[config.mk]
export PLATFORM = asap7
export DESIGN_NAME = gf2m_mac_seq_flat
export DESIGN_NICKNAME = d
export VERILOG_FILES = /design/src/rtl/gf2m_mac_seq_pkg.sv /design/src/rtl/gf2m_mac_seq_if.sv /design/src/rtl/gf2m_mul_ds.sv /design/src/rtl/gf2m_opnd_buf.sv /design/src/rtl/gf2m_mac_seq.sv /design/src/flat_wrapper.sv
export SDC_FILE = /design/constraint.sdc
export NUM_CORES = 2
export LEC_CHECK = 0
export BUFFER_PORTS_ARGS = -buffer_cell BUFx2_ASAP7_75t_R
export CAP_MARGIN = 20
export CORE_MARGIN = 3
export CORE_UTILIZATION = 65
export CORNER = TC
export CTS_BUF_LIST = BUFx8_ASAP7_75t_R BUFx16f_ASAP7_75t_R
export CTS_CLUSTER_DIAMETER = 5
export CTS_CLUSTER_SIZE = 16
export DETAILED_ROUTE_END_ITERATION = 10
export MAX_ROUTING_LAYER = M5
export PLACE_DENSITY = 0.85
export SYNTH_ARGS = -nofsm -noshare
export SYNTH_HDL_FRONTEND = slang
export SYNTH_HIERARCHICAL = 1
export SYNTH_MINIMUM_KEEP_SIZE = 0
export SYNTH_SLANG_ARGS = --single-unit
[constraint.sdc]
# times in ps, capacitances in fF
create_clock -name clk -period 892 [get_ports clk]
set_clock_uncertainty 20 [all_clocks]
set_input_delay 0 -clock clk [delete_from_list [all_inputs] [get_ports clk]]
set_output_delay 0 -clock clk [all_outputs]
set_load 1 [all_outputs]
[src/rtl/gf2m_mac_seq_pkg.sv]
// Shared constants and FSM encoding for the GF(2^m) inner-product sequencer.
// Defaults target the ROLLO field x^101 + x^7 + x^6 + x + 1.
package gf2m_mac_seq_pkg;

  localparam int FIELD_M    = 101;
  localparam int POLY_K3    = 7;
  localparam int POLY_K2    = 6;
  localparam int POLY_K1    = 1;
  localparam int DIGIT_D    = 16;
  localparam int TERM_CNT_W = 8;

  // The multiplier always processes one padding digit beyond WIDTH/D.
  function automatic int digit_count(input int width, input int d);
    return width / d + 1;
  endfunction

  localparam int DIGIT_N = digit_count(FIELD_M, DIGIT_D);

  typedef enum logic [1:0] {
    S_IDLE = 2'd0,
    S_MUL  = 2'd1,
    S_OUT  = 2'd2
  } state_e;

endpackage

[src/rtl/gf2m_mac_seq_if.sv]
// Operand-pair input stream and inner-product result stream of gf2m_mac_seq.
// Both sides transfer a beat on the rising edge where valid && ready; a source holds its payload stable while valid is high and ready is low.
interface gf2m_mac_seq_if #(
  parameter int WIDTH = gf2m_mac_seq_pkg::FIELD_M,
  parameter int CNT_W = gf2m_mac_seq_pkg::TERM_CNT_W
);

  logic             in_valid;
  logic             in_ready;
  logic [WIDTH-1:0] in_a;
  logic [WIDTH-1:0] in_b;
  logic             in_last;

  logic             out_valid;
  logic             out_ready;
  logic [WIDTH-1:0] out_c;
  logic [CNT_W-1:0] out_terms;
  logic             out_ovf;

  modport master (
    output in_valid, in_a, in_b, in_last, out_ready,
    input  in_ready, out_valid, out_c, out_terms, out_ovf
  );

  modport slave (
    input  in_valid, in_a, in_b, in_last, out_ready,
    output in_ready, out_valid, out_c, out_terms, out_ovf
  );

endinterface

[src/rtl/gf2m_mul_ds.sv]
// Digit-serial GF(2^m) multiplier, MSB digit first: one D-bit digit of b per cycle.
// start is sampled when idle; done pulses DIGIT_N+1 cycles after the start cycle with c_o valid.
module gf2m_mul_ds #(
  parameter int WIDTH = gf2m_mac_seq_pkg::FIELD_M,
  parameter int K3    = gf2m_mac_seq_pkg::POLY_K3,
  parameter int K2    = gf2m_mac_seq_pkg::POLY_K2,
  parameter int K1    = gf2m_mac_seq_pkg::POLY_K1,
  parameter int D     = gf2m_mac_seq_pkg::DIGIT_D
) (
  input  logic             clk,
  input  logic             rst_n,
  input  logic             start_i,
  input  logic [WIDTH-1:0] a_i,
  input  logic [WIDTH-1:0] b_i,
  output logic [WIDTH-1:0] c_o,
  output logic             done_o
);
  import gf2m_mac_seq_pkg::*;

  localparam int NDIG = digit_count(WIDTH, D);
  localparam int PW   = NDIG * D;
  localparam int CW   = $clog2(NDIG + 1);
  localparam logic [WIDTH-1:0] RED = (WIDTH'(1) << K3) | (WIDTH'(1) << K2) |
                                     (WIDTH'(1) << K1) | WIDTH'(1);

  function automatic logic [WIDTH-1:0] xtime(input logic [WIDTH-1:0] v);
    return {v[WIDTH-2:0], 1'b0} ^ (v[WIDTH-1] ? RED : '0);
  endfunction

  // acc * x^D + a * digit, reduced one bit at a time (Horner order).
  function automatic logic [WIDTH-1:0] mac_digit(input logic [WIDTH-1:0] acc,
                                                 input logic [WIDTH-1:0] a,
                                                 input logic [D-1:0]     dig);
    logic [WIDTH-1:0] r;
    r = acc;
    for (int j = D - 1; j >= 0; j--) begin
      r = xtime(r);
      if (dig[j]) r = r ^ a;
    end
    return r;
  endfunction

  logic [WIDTH-1:0] a_q, a_d;
  logic [PW-1:0]    b_q, b_d;
  logic [WIDTH-1:0] acc_q, acc_d;
  logic [CW-1:0]    cnt_q, cnt_d;
  logic             busy_q, busy_d;
  logic             done_q, done_d;

  always_comb begin
    a_d    = a_q;
    b_d    = b_q;
    acc_d  = acc_q;
    cnt_d  = cnt_q;
    busy_d = busy_q;
    done_d = 1'b0;
    if (busy_q) begin
      acc_d = mac_digit(acc_q, a_q, b_q[PW-1 -: D]);
      b_d   = b_q << D;
      cnt_d = cnt_q - 1'b1;
      if (cnt_q == CW'(1)) begin
        busy_d = 1'b0;
        done_d = 1'b1;
      end
    end else if (start_i) begin
      a_d    = a_i;
      b_d    = {{(PW - WIDTH){1'b0}}, b_i};
      acc_d  = '0;
      cnt_d  = CW'(NDIG);
      busy_d = 1'b1;
    end
  end

  always_ff @(posedge clk) begin
    if (!rst_n) begin
      a_q    <= '0;
      b_q    <= '0;
      acc_q  <= '0;
      cnt_q  <= '0;
      busy_q <= 1'b0;
      done_q <= 1'b0;
    end else begin
      a_q    <= a_d;
      b_q    <= b_d;
      acc_q  <= acc_d;
      cnt_q  <= cnt_d;
      busy_q <= busy_d;
      done_q <= done_d;
    end
  end

  assign c_o    = acc_q;
  assign done_o = done_q;

endmodule

[src/rtl/gf2m_opnd_buf.sv]
// One-entry operand buffer holding {a, b, last}; refills while the multiplier runs.
// full_d_o exposes the next-cycle fill state so the sequencer can register its start pulse.
module gf2m_opnd_buf #(
  parameter int WIDTH = gf2m_mac_seq_pkg::FIELD_M
) (
  input  logic             clk,
  input  logic             rst,
  input  logic             push_i,
  input  logic             pop_i,
  input  logic [WIDTH-1:0] a_i,
  input  logic [WIDTH-1:0] b_i,
  input  logic             last_i,
  output logic             full_o,
  output logic             full_d_o,
  output logic [WIDTH-1:0] a_o,
  output logic [WIDTH-1:0] b_o,
  output logic             last_o
);
  import gf2m_mac_seq_pkg::*;

  logic             full_q, full_d;
  logic [WIDTH-1:0] a_q, a_d;
  logic [WIDTH-1:0] b_q, b_d;
  logic             last_q, last_d;

  always_comb begin
    full_d = push_i | (full_q & ~pop_i);
    a_d    = a_q;
    b_d    = b_q;
    last_d = last_q;
    if (push_i) begin
      a_d    = a_i;
      b_d    = b_i;
      last_d = last_i;
    end
  end

  always_ff @(posedge clk or posedge rst) begin
    if (rst) begin
      full_q <= 1'b0;
      a_q    <= '0;
      b_q    <= '0;
      last_q <= 1'b0;
    end else begin
      full_q <= full_d;
      a_q    <= a_d;
      b_q    <= b_d;
      last_q <= last_d;
    end
  end

  assign full_o   = full_q;
  assign full_d_o = full_d;
  assign a_o      = a_q;
  assign b_o      = b_q;
  assign last_o   = last_q;

endmodule

[src/rtl/gf2m_mac_seq.sv]
// Inner-product sequencer: feeds operand pairs to the digit-serial multiplier and
// XOR-accumulates products until the pair marked last, then presents the sum.
module gf2m_mac_seq #(
  parameter int WIDTH = gf2m_mac_seq_pkg::FIELD_M,
  parameter int K3    = gf2m_mac_seq_pkg::POLY_K3,
  parameter int K2    = gf2m_mac_seq_pkg::POLY_K2,
  parameter int K1    = gf2m_mac_seq_pkg::POLY_K1,
  parameter int D     = gf2m_mac_seq_pkg::DIGIT_D,
  parameter int CNT_W = gf2m_mac_seq_pkg::TERM_CNT_W
) (
  input  logic                      clk,
  input  logic                      rst,
  gf2m_mac_seq_if.slave             bus,
  output gf2m_mac_seq_pkg::state_e  dbg_state_o,
  output logic                      dbg_mul_start_o,
  output logic                      dbg_mul_done_o
);
  import gf2m_mac_seq_pkg::*;

  state_e           state_q, state_d;
  logic [WIDTH-1:0] acc_q, acc_d;
  logic [CNT_W-1:0] terms_q, terms_d;
  logic             ovf_q, ovf_d;
  logic             last_q, last_d;
  logic             start_q, start_d;
  logic             out_valid;

  logic             buf_push, buf_full, buf_full_d, buf_last;
  logic [WIDTH-1:0] buf_a, buf_b;
  logic [WIDTH-1:0] mul_c;
  logic             mul_done;
  logic             mul_rst_n;

  assign bus.in_ready = !buf_full && !rst;
  assign buf_push     = bus.in_valid && bus.in_ready;
  assign mul_rst_n    = ~rst;

  // The start pulse drains the buffer in the same cycle the multiplier latches it.
  gf2m_opnd_buf #(.WIDTH(WIDTH)) u_buf (
    .clk      (clk),
    .rst      (rst),
    .push_i   (buf_push),
    .pop_i    (start_q),
    .a_i      (bus.in_a),
    .b_i      (bus.in_b),
    .last_i   (bus.in_last),
    .full_o   (buf_full),
    .full_d_o (buf_full_d),
    .a_o      (buf_a),
    .b_o      (buf_b),
    .last_o   (buf_last)
  );

  gf2m_mul_ds #(.WIDTH(WIDTH), .K3(K3), .K2(K2), .K1(K1), .D(D)) u_mul (
    .clk     (clk),
    .rst_n   (mul_rst_n),
    .start_i (start_q),
    .a_i     (buf_a),
    .b_i     (buf_b),
    .c_o     (mul_c),
    .done_o  (mul_done)
  );

  always_comb begin
    state_d   = state_q;
    acc_d     = acc_q;
    terms_d   = terms_q;
    ovf_d     = ovf_q;
    last_d    = last_q;
    out_valid = 1'b0;
    case (state_q)
      S_IDLE: begin
        if (buf_full) begin
          last_d  = buf_last;
          state_d = S_MUL;
        end
      end
      S_MUL: begin
        if (mul_done) begin
          acc_d   = acc_q ^ mul_c;
          terms_d = terms_q + 1'b1;
          if (&terms_q) ovf_d = 1'b1;
          state_d = last_q ? S_OUT : S_IDLE;
        end
      end
      S_OUT: begin
        out_valid = 1'b1;
        if (bus.out_ready) begin
          acc_d   = '0;
          terms_d = '0;
          ovf_d   = 1'b0;
          state_d = S_IDLE;
        end
      end
      default: state_d = S_IDLE;
    endcase
    // Registered equivalent of (state == IDLE && buffer full): one pulse per pair.
    start_d = (state_d == S_IDLE) && buf_full_d;
  end

  always_ff @(posedge clk or posedge rst) begin
    if (rst) begin
      state_q <= S_IDLE;
      acc_q   <= '0;
      terms_q <= '0;
      ovf_q   <= 1'b0;
      last_q  <= 1'b0;
      start_q <= 1'b0;
    end else begin
      state_q <= state_d;
      acc_q   <= acc_d;
      terms_q <= terms_d;
      ovf_q   <= ovf_d;
      last_q  <= last_d;
      start_q <= start_d;
    end
  end

  assign bus.out_valid = out_valid;
  assign bus.out_c     = acc_q;
  assign bus.out_terms = terms_q;
  assign bus.out_ovf   = ovf_q;

  assign dbg_state_o     = state_q;
  assign dbg_mul_start_o = start_q;
  assign dbg_mul_done_o  = mul_done;

endmodule

[src/flat_wrapper.sv]
// flat-port wrapper written by rule: the top's interface ports become plain ports
module gf2m_mac_seq_flat import gf2m_mac_seq_pkg::*;
#(
  parameter int WIDTH = gf2m_mac_seq_pkg::FIELD_M,
  parameter int K3    = gf2m_mac_seq_pkg::POLY_K3,
  parameter int K2    = gf2m_mac_seq_pkg::POLY_K2,
  parameter int K1    = gf2m_mac_seq_pkg::POLY_K1,
  parameter int D     = gf2m_mac_seq_pkg::DIGIT_D,
  parameter int CNT_W = gf2m_mac_seq_pkg::TERM_CNT_W
)
  (clk, rst, dbg_state_o, dbg_mul_start_o, dbg_mul_done_o, bus_in_valid, bus_in_a, bus_in_b, bus_in_last, bus_out_ready, bus_in_ready, bus_out_valid, bus_out_c, bus_out_terms, bus_out_ovf);
  gf2m_mac_seq_if #(.WIDTH(WIDTH), .CNT_W(CNT_W)) bus_i ();
  input  logic clk;
  input  logic rst;
  output gf2m_mac_seq_pkg::state_e dbg_state_o;
  output logic dbg_mul_start_o;
  output logic dbg_mul_done_o;
  input wire logic [$bits(bus_i.in_valid)-1:0] bus_in_valid;
  input wire logic [$bits(bus_i.in_a)-1:0] bus_in_a;
  input wire logic [$bits(bus_i.in_b)-1:0] bus_in_b;
  input wire logic [$bits(bus_i.in_last)-1:0] bus_in_last;
  input wire logic [$bits(bus_i.out_ready)-1:0] bus_out_ready;
  output wire logic [$bits(bus_i.in_ready)-1:0] bus_in_ready;
  output wire logic [$bits(bus_i.out_valid)-1:0] bus_out_valid;
  output wire logic [$bits(bus_i.out_c)-1:0] bus_out_c;
  output wire logic [$bits(bus_i.out_terms)-1:0] bus_out_terms;
  output wire logic [$bits(bus_i.out_ovf)-1:0] bus_out_ovf;
  assign bus_i.in_valid = bus_in_valid;
  assign bus_i.in_a = bus_in_a;
  assign bus_i.in_b = bus_in_b;
  assign bus_i.in_last = bus_in_last;
  assign bus_i.out_ready = bus_out_ready;
  assign bus_in_ready = bus_i.in_ready;
  assign bus_out_valid = bus_i.out_valid;
  assign bus_out_c = bus_i.out_c;
  assign bus_out_terms = bus_i.out_terms;
  assign bus_out_ovf = bus_i.out_ovf;
  gf2m_mac_seq #(.WIDTH(WIDTH), .K3(K3), .K2(K2), .K1(K1), .D(D), .CNT_W(CNT_W)) u_core (.clk(clk), .rst(rst), .bus(bus_i), .dbg_state_o(dbg_state_o), .dbg_mul_start_o(dbg_mul_start_o), .dbg_mul_done_o(dbg_mul_done_o));
endmodule
==> results.toml <==
[logic_synthesis]
synth_compound_area_frac = 0.0923
ys_seq_area_frac = 0.240
yosys_warnings = 35
synth_xor_area_frac = 0.326
yosys.area_share.simple = 0.235
synth_area_per_cell_um2 = 0.134
synth_adder_area_share = 0
synthCells = 6639
synth_comb_area_leader = "XOR/XNOR gates"
async_flop_share = 0.499
synth.cell_area_um2 = 889
synth.distinct_cells = 42
ys_ff_latch = 637
synth-main-ff-cell = "DFFHQNx1"

[route]
via_count = 67900
wl_m4_um = 4510
drcViolationCount = 0
vias_per_cell = 7.65
m3_length_um = 13500
ant_nets = 0
dr.pass1.iters = 5
wl_per_cell_um = 3.06
m2_length_um = 7710
drt_iter0_drc = 1598
drt_wl_total_um = 27100

[timing]
slew_viol_final = 149
setup_violations = 0
relSlewSlack = -0.277
period_share = 0.681
hold_ws_ps = 9.55
fmax_ghz = 1.65
setup_tns_ps = 0
rsz0062_at_grt = "no"
worst_pin_slew_ps = 409
period_needed_ps = 608
hold_viol = 0

[global_route]
m2_usage = 0.337
grt_pass1_wl_um = 36500
first_global_vias = 59600
grt_max_degree = 123
grt_busiest_layer = "M2"
grt_usage = 0.206
grt_util_m4 = 0.0559
use_m3 = 0.331
overflow = 0

[floorplanning]
chipWidth_um = 43.0
io_pins = 323
die_h_um = 43.0
dieArea_mm2 = 0.00185
start_util = 0.656
core_mm2 = 0.00136
rows = 136

[power]
p_sw_frac = 0.387
cellPowerDensity_mw_per_mm2 = 4660
p_int_mw = 2.98
p_leak_nw = 1040
p_clk_frac = 0.302
power_switching_mw = 1.88
irDropWorstVdd_mv = 2.75
combPwrFrac = 0.364
sequentialPowerShare = 0.334

[critical_path]
max_stage_delay_ps = 134
crit_chain = "BUFx10 -> NOR2x1 -> XNOR2x2 -> XNOR2x1 -> XNOR2x1 -> XNOR2x1 -> XNOR2x1 -> XNOR2x1 -> XNOR2x1 -> AO32x2"
cp.arrival_ps = 690
worst-path-max-fanout = 52
crit_path_start_kind = "flip-flop"
worstReg2RegEnd = "u_core/u_mul/c_o[7]"
critPathBufInv = 1
rr_startpoint = "u_core/u_mul/b_q[105]"
crit_type = "flip-flop to flip-flop"
cp_slowest_cell = "DFFHQNx3"
rrSetupSlack_ps = 284
worstPathRequired_ps = 974
end_kind = "flip-flop"
crit_path_frequent_cell = "XNOR2x1"
path_delay_family = "XOR/XNOR gates"
ff2ff_path_depth = 10

[clock_tree]
clk_pin_slew_ps = 14
root_buffer = "BUFx8"
cts-buffers-inserted = 105
cts_resized = 0
cts_tree = "built"
cts.sinks = 637
worstSkewPairLatency_ps = 123
htree_levels = 3
clk_path_buf_depth = 3

[status]
violations = "slew limit"
outcome = "finished with violations"

[placement]
place.gp.congestion = 0.665
placed_cell_area_um2 = 878
io_buffers = 322
dpl.hpwl_um = 13700

[cells_and_area]
layout-area-overhead-vs-synth_pct = 17.4
fill_cells = 5242
final_common_cell = "BUFx2"
fin_area_mm2 = 0.00104
mostFrequentLayoutCells = "BUFx2 (1903), NOR2x1 (1318), XNOR2x2 (1166), INVx1 (642), XNOR2x1 (578)"
nets = 8640
layout-drive-gt1-share = 0.504
diodes = 0

[job]
maxCapViolCount = 0

[min_path]
hold_path_end = "u_core/u_buf/a_o[97]"
min_path_cells = 10
hold_path_class = "input port to flip-flop"
worstHoldStart = "bus_in_a[97]"
## power groups by stage
stage	registers (mW)	logic [mW]	clock network [mW]
after global placement	1.60	1.37	0
after global routing	1.63	1.80	1.49
after detailed placement	1.60	1.38	0
after CTS	1.58	1.63	1.44
final	1.63	1.77	1.47
after floorplan	1.34	1.53	0
## state kept, by name, indices dropped and copies added (netlist names)
| register | cells |
|---|---|
| u_core/bus.out_c | 101 |
| u_core/bus.out_ovf | 1 |
| u_core/bus.out_terms | 8 |
| u_core/dbg_mul_start_o | 1 |
| u_core/dbg_state_o | 2 |
| u_core/last_q | 1 |
| u_core/u_buf/a_o | 101 |
| u_core/u_buf/b_o | 101 |
| u_core/u_buf/full_o | 1 |
| u_core/u_buf/last_o | 1 |
| u_core/u_mul/a_q | 101 |
| u_core/u_mul/b_q | 112 |
| u_core/u_mul/busy_q | 1 |
| u_core/u_mul/c_o | 101 |
| u_core/u_mul/cnt_q | 3 |
| u_core/u_mul/done_o | 1 |
## Yosys cell counts, types with 67 or more instances
library cell | instances | area, um^2
OR2x2 | 305 | 26.7
AOI211x1 | 84 | 14.7
BUFx2 | 297 | 21.7
AO21x1 | 106 | 9.27
OA21x2 | 207 | 21.1
BUFx12f | 67 | 17.6
NAND2x1 | 396 | 34.6
INVx1 | 638 | 27.9
AND2x4 | 105 | 15.3
XNOR2x2 | 1166 | 187
DFFASRHQNx1 | 318 | 121
NOR2x1 | 1318 | 115
BUFx3 | 111 | 9.71
BUFx6f | 99 | 14.4
DFFHQNx1 | 319 | 93.0
OA211x2 | 275 | 32.1
XNOR2x1 | 578 | 101
AND4x1 | 102 | 10.4
## worst min-delay path, delay by kind of cell
kind	cells	cell delay (ps)
AO/OA/AOI/OAI	1	15
AND/OR/NAND/NOR	1	9
buffers and inverters	8	135
## final cells by class
| type | instances | area, um^2 | area share |
|---|---|---|---|
| clock inverters | 81 | 15.2 | 0.0146 |
| multi-input cells | 4757 | 581 | 0.557 |
| clock buffers | 119 | 35.3 | 0.0338 |
| flip-flops and latches | 637 | 214 | 0.205 |
| well taps | 341 | 9.94 | 0.00952 |
| tie cells | 318 | 13.9 | 0.0133 |
| repair buffers | 1974 | 146 | 0.140 |
| inverters | 640 | 28.3 | 0.0271 |
## layer usage
metal  part of all wire  vias to the layer above
M1                    -                    22500
M2                 0.28                    36500
M3                 0.50                     7746
M4                 0.17                     1074
M5                0.050                        0
M6                    0                        0
M7                    0                        -
## cell families (layout without fill, tap and decap cells)
kind of cell	after synthesis	in the layout
compound gates	707	707
xor+xnor	1754	1754
buf+inv	1243	2814
flops	637	637
other cells	2	318
simple gates	2296	2296
## worst max-delay path by stage
stage / cells after the start / to / slack, ps / startpoint
finish: 10 / u_core/u_mul/c_o[7] / 284 / u_core/u_mul/b_q[105]
global route: 10 / u_core/u_mul/c_o[7] / 290 / u_core/u_mul/b_q[105]
CTS: 10 / u_core/u_mul/c_o[7] / 327 / u_core/u_mul/b_q[105]
detailed placement: 10 / u_core/u_mul/c_o[5] / 335 / u_core/u_mul/b_q[105]
global placement: 10 / u_core/u_mul/c_o[5] / 339 / u_core/u_mul/b_q[105]
floorplan: 6 / u_core/u_mul/b_q[52] / 292 / rst
## per-stage QoR
step	utilization	instances	setup slack [ps]	power, mW
after detailed placement	0.648	7086	335	2.99
after CTS	0.763	8745	327	4.65
final	0.770	8867	284	4.86
after floorplan	-	6955	292	2.86
after global routing	0.770	8867	290	4.92
after global placement	0.648	7086	339	2.97
## timing repair
action                                 in CTS  in global routing
setup buffers                               0                  0
endpoints found under the hold margin     478                 62
hold buffers                             1459                122
Power figures use the tool's default switching activity.
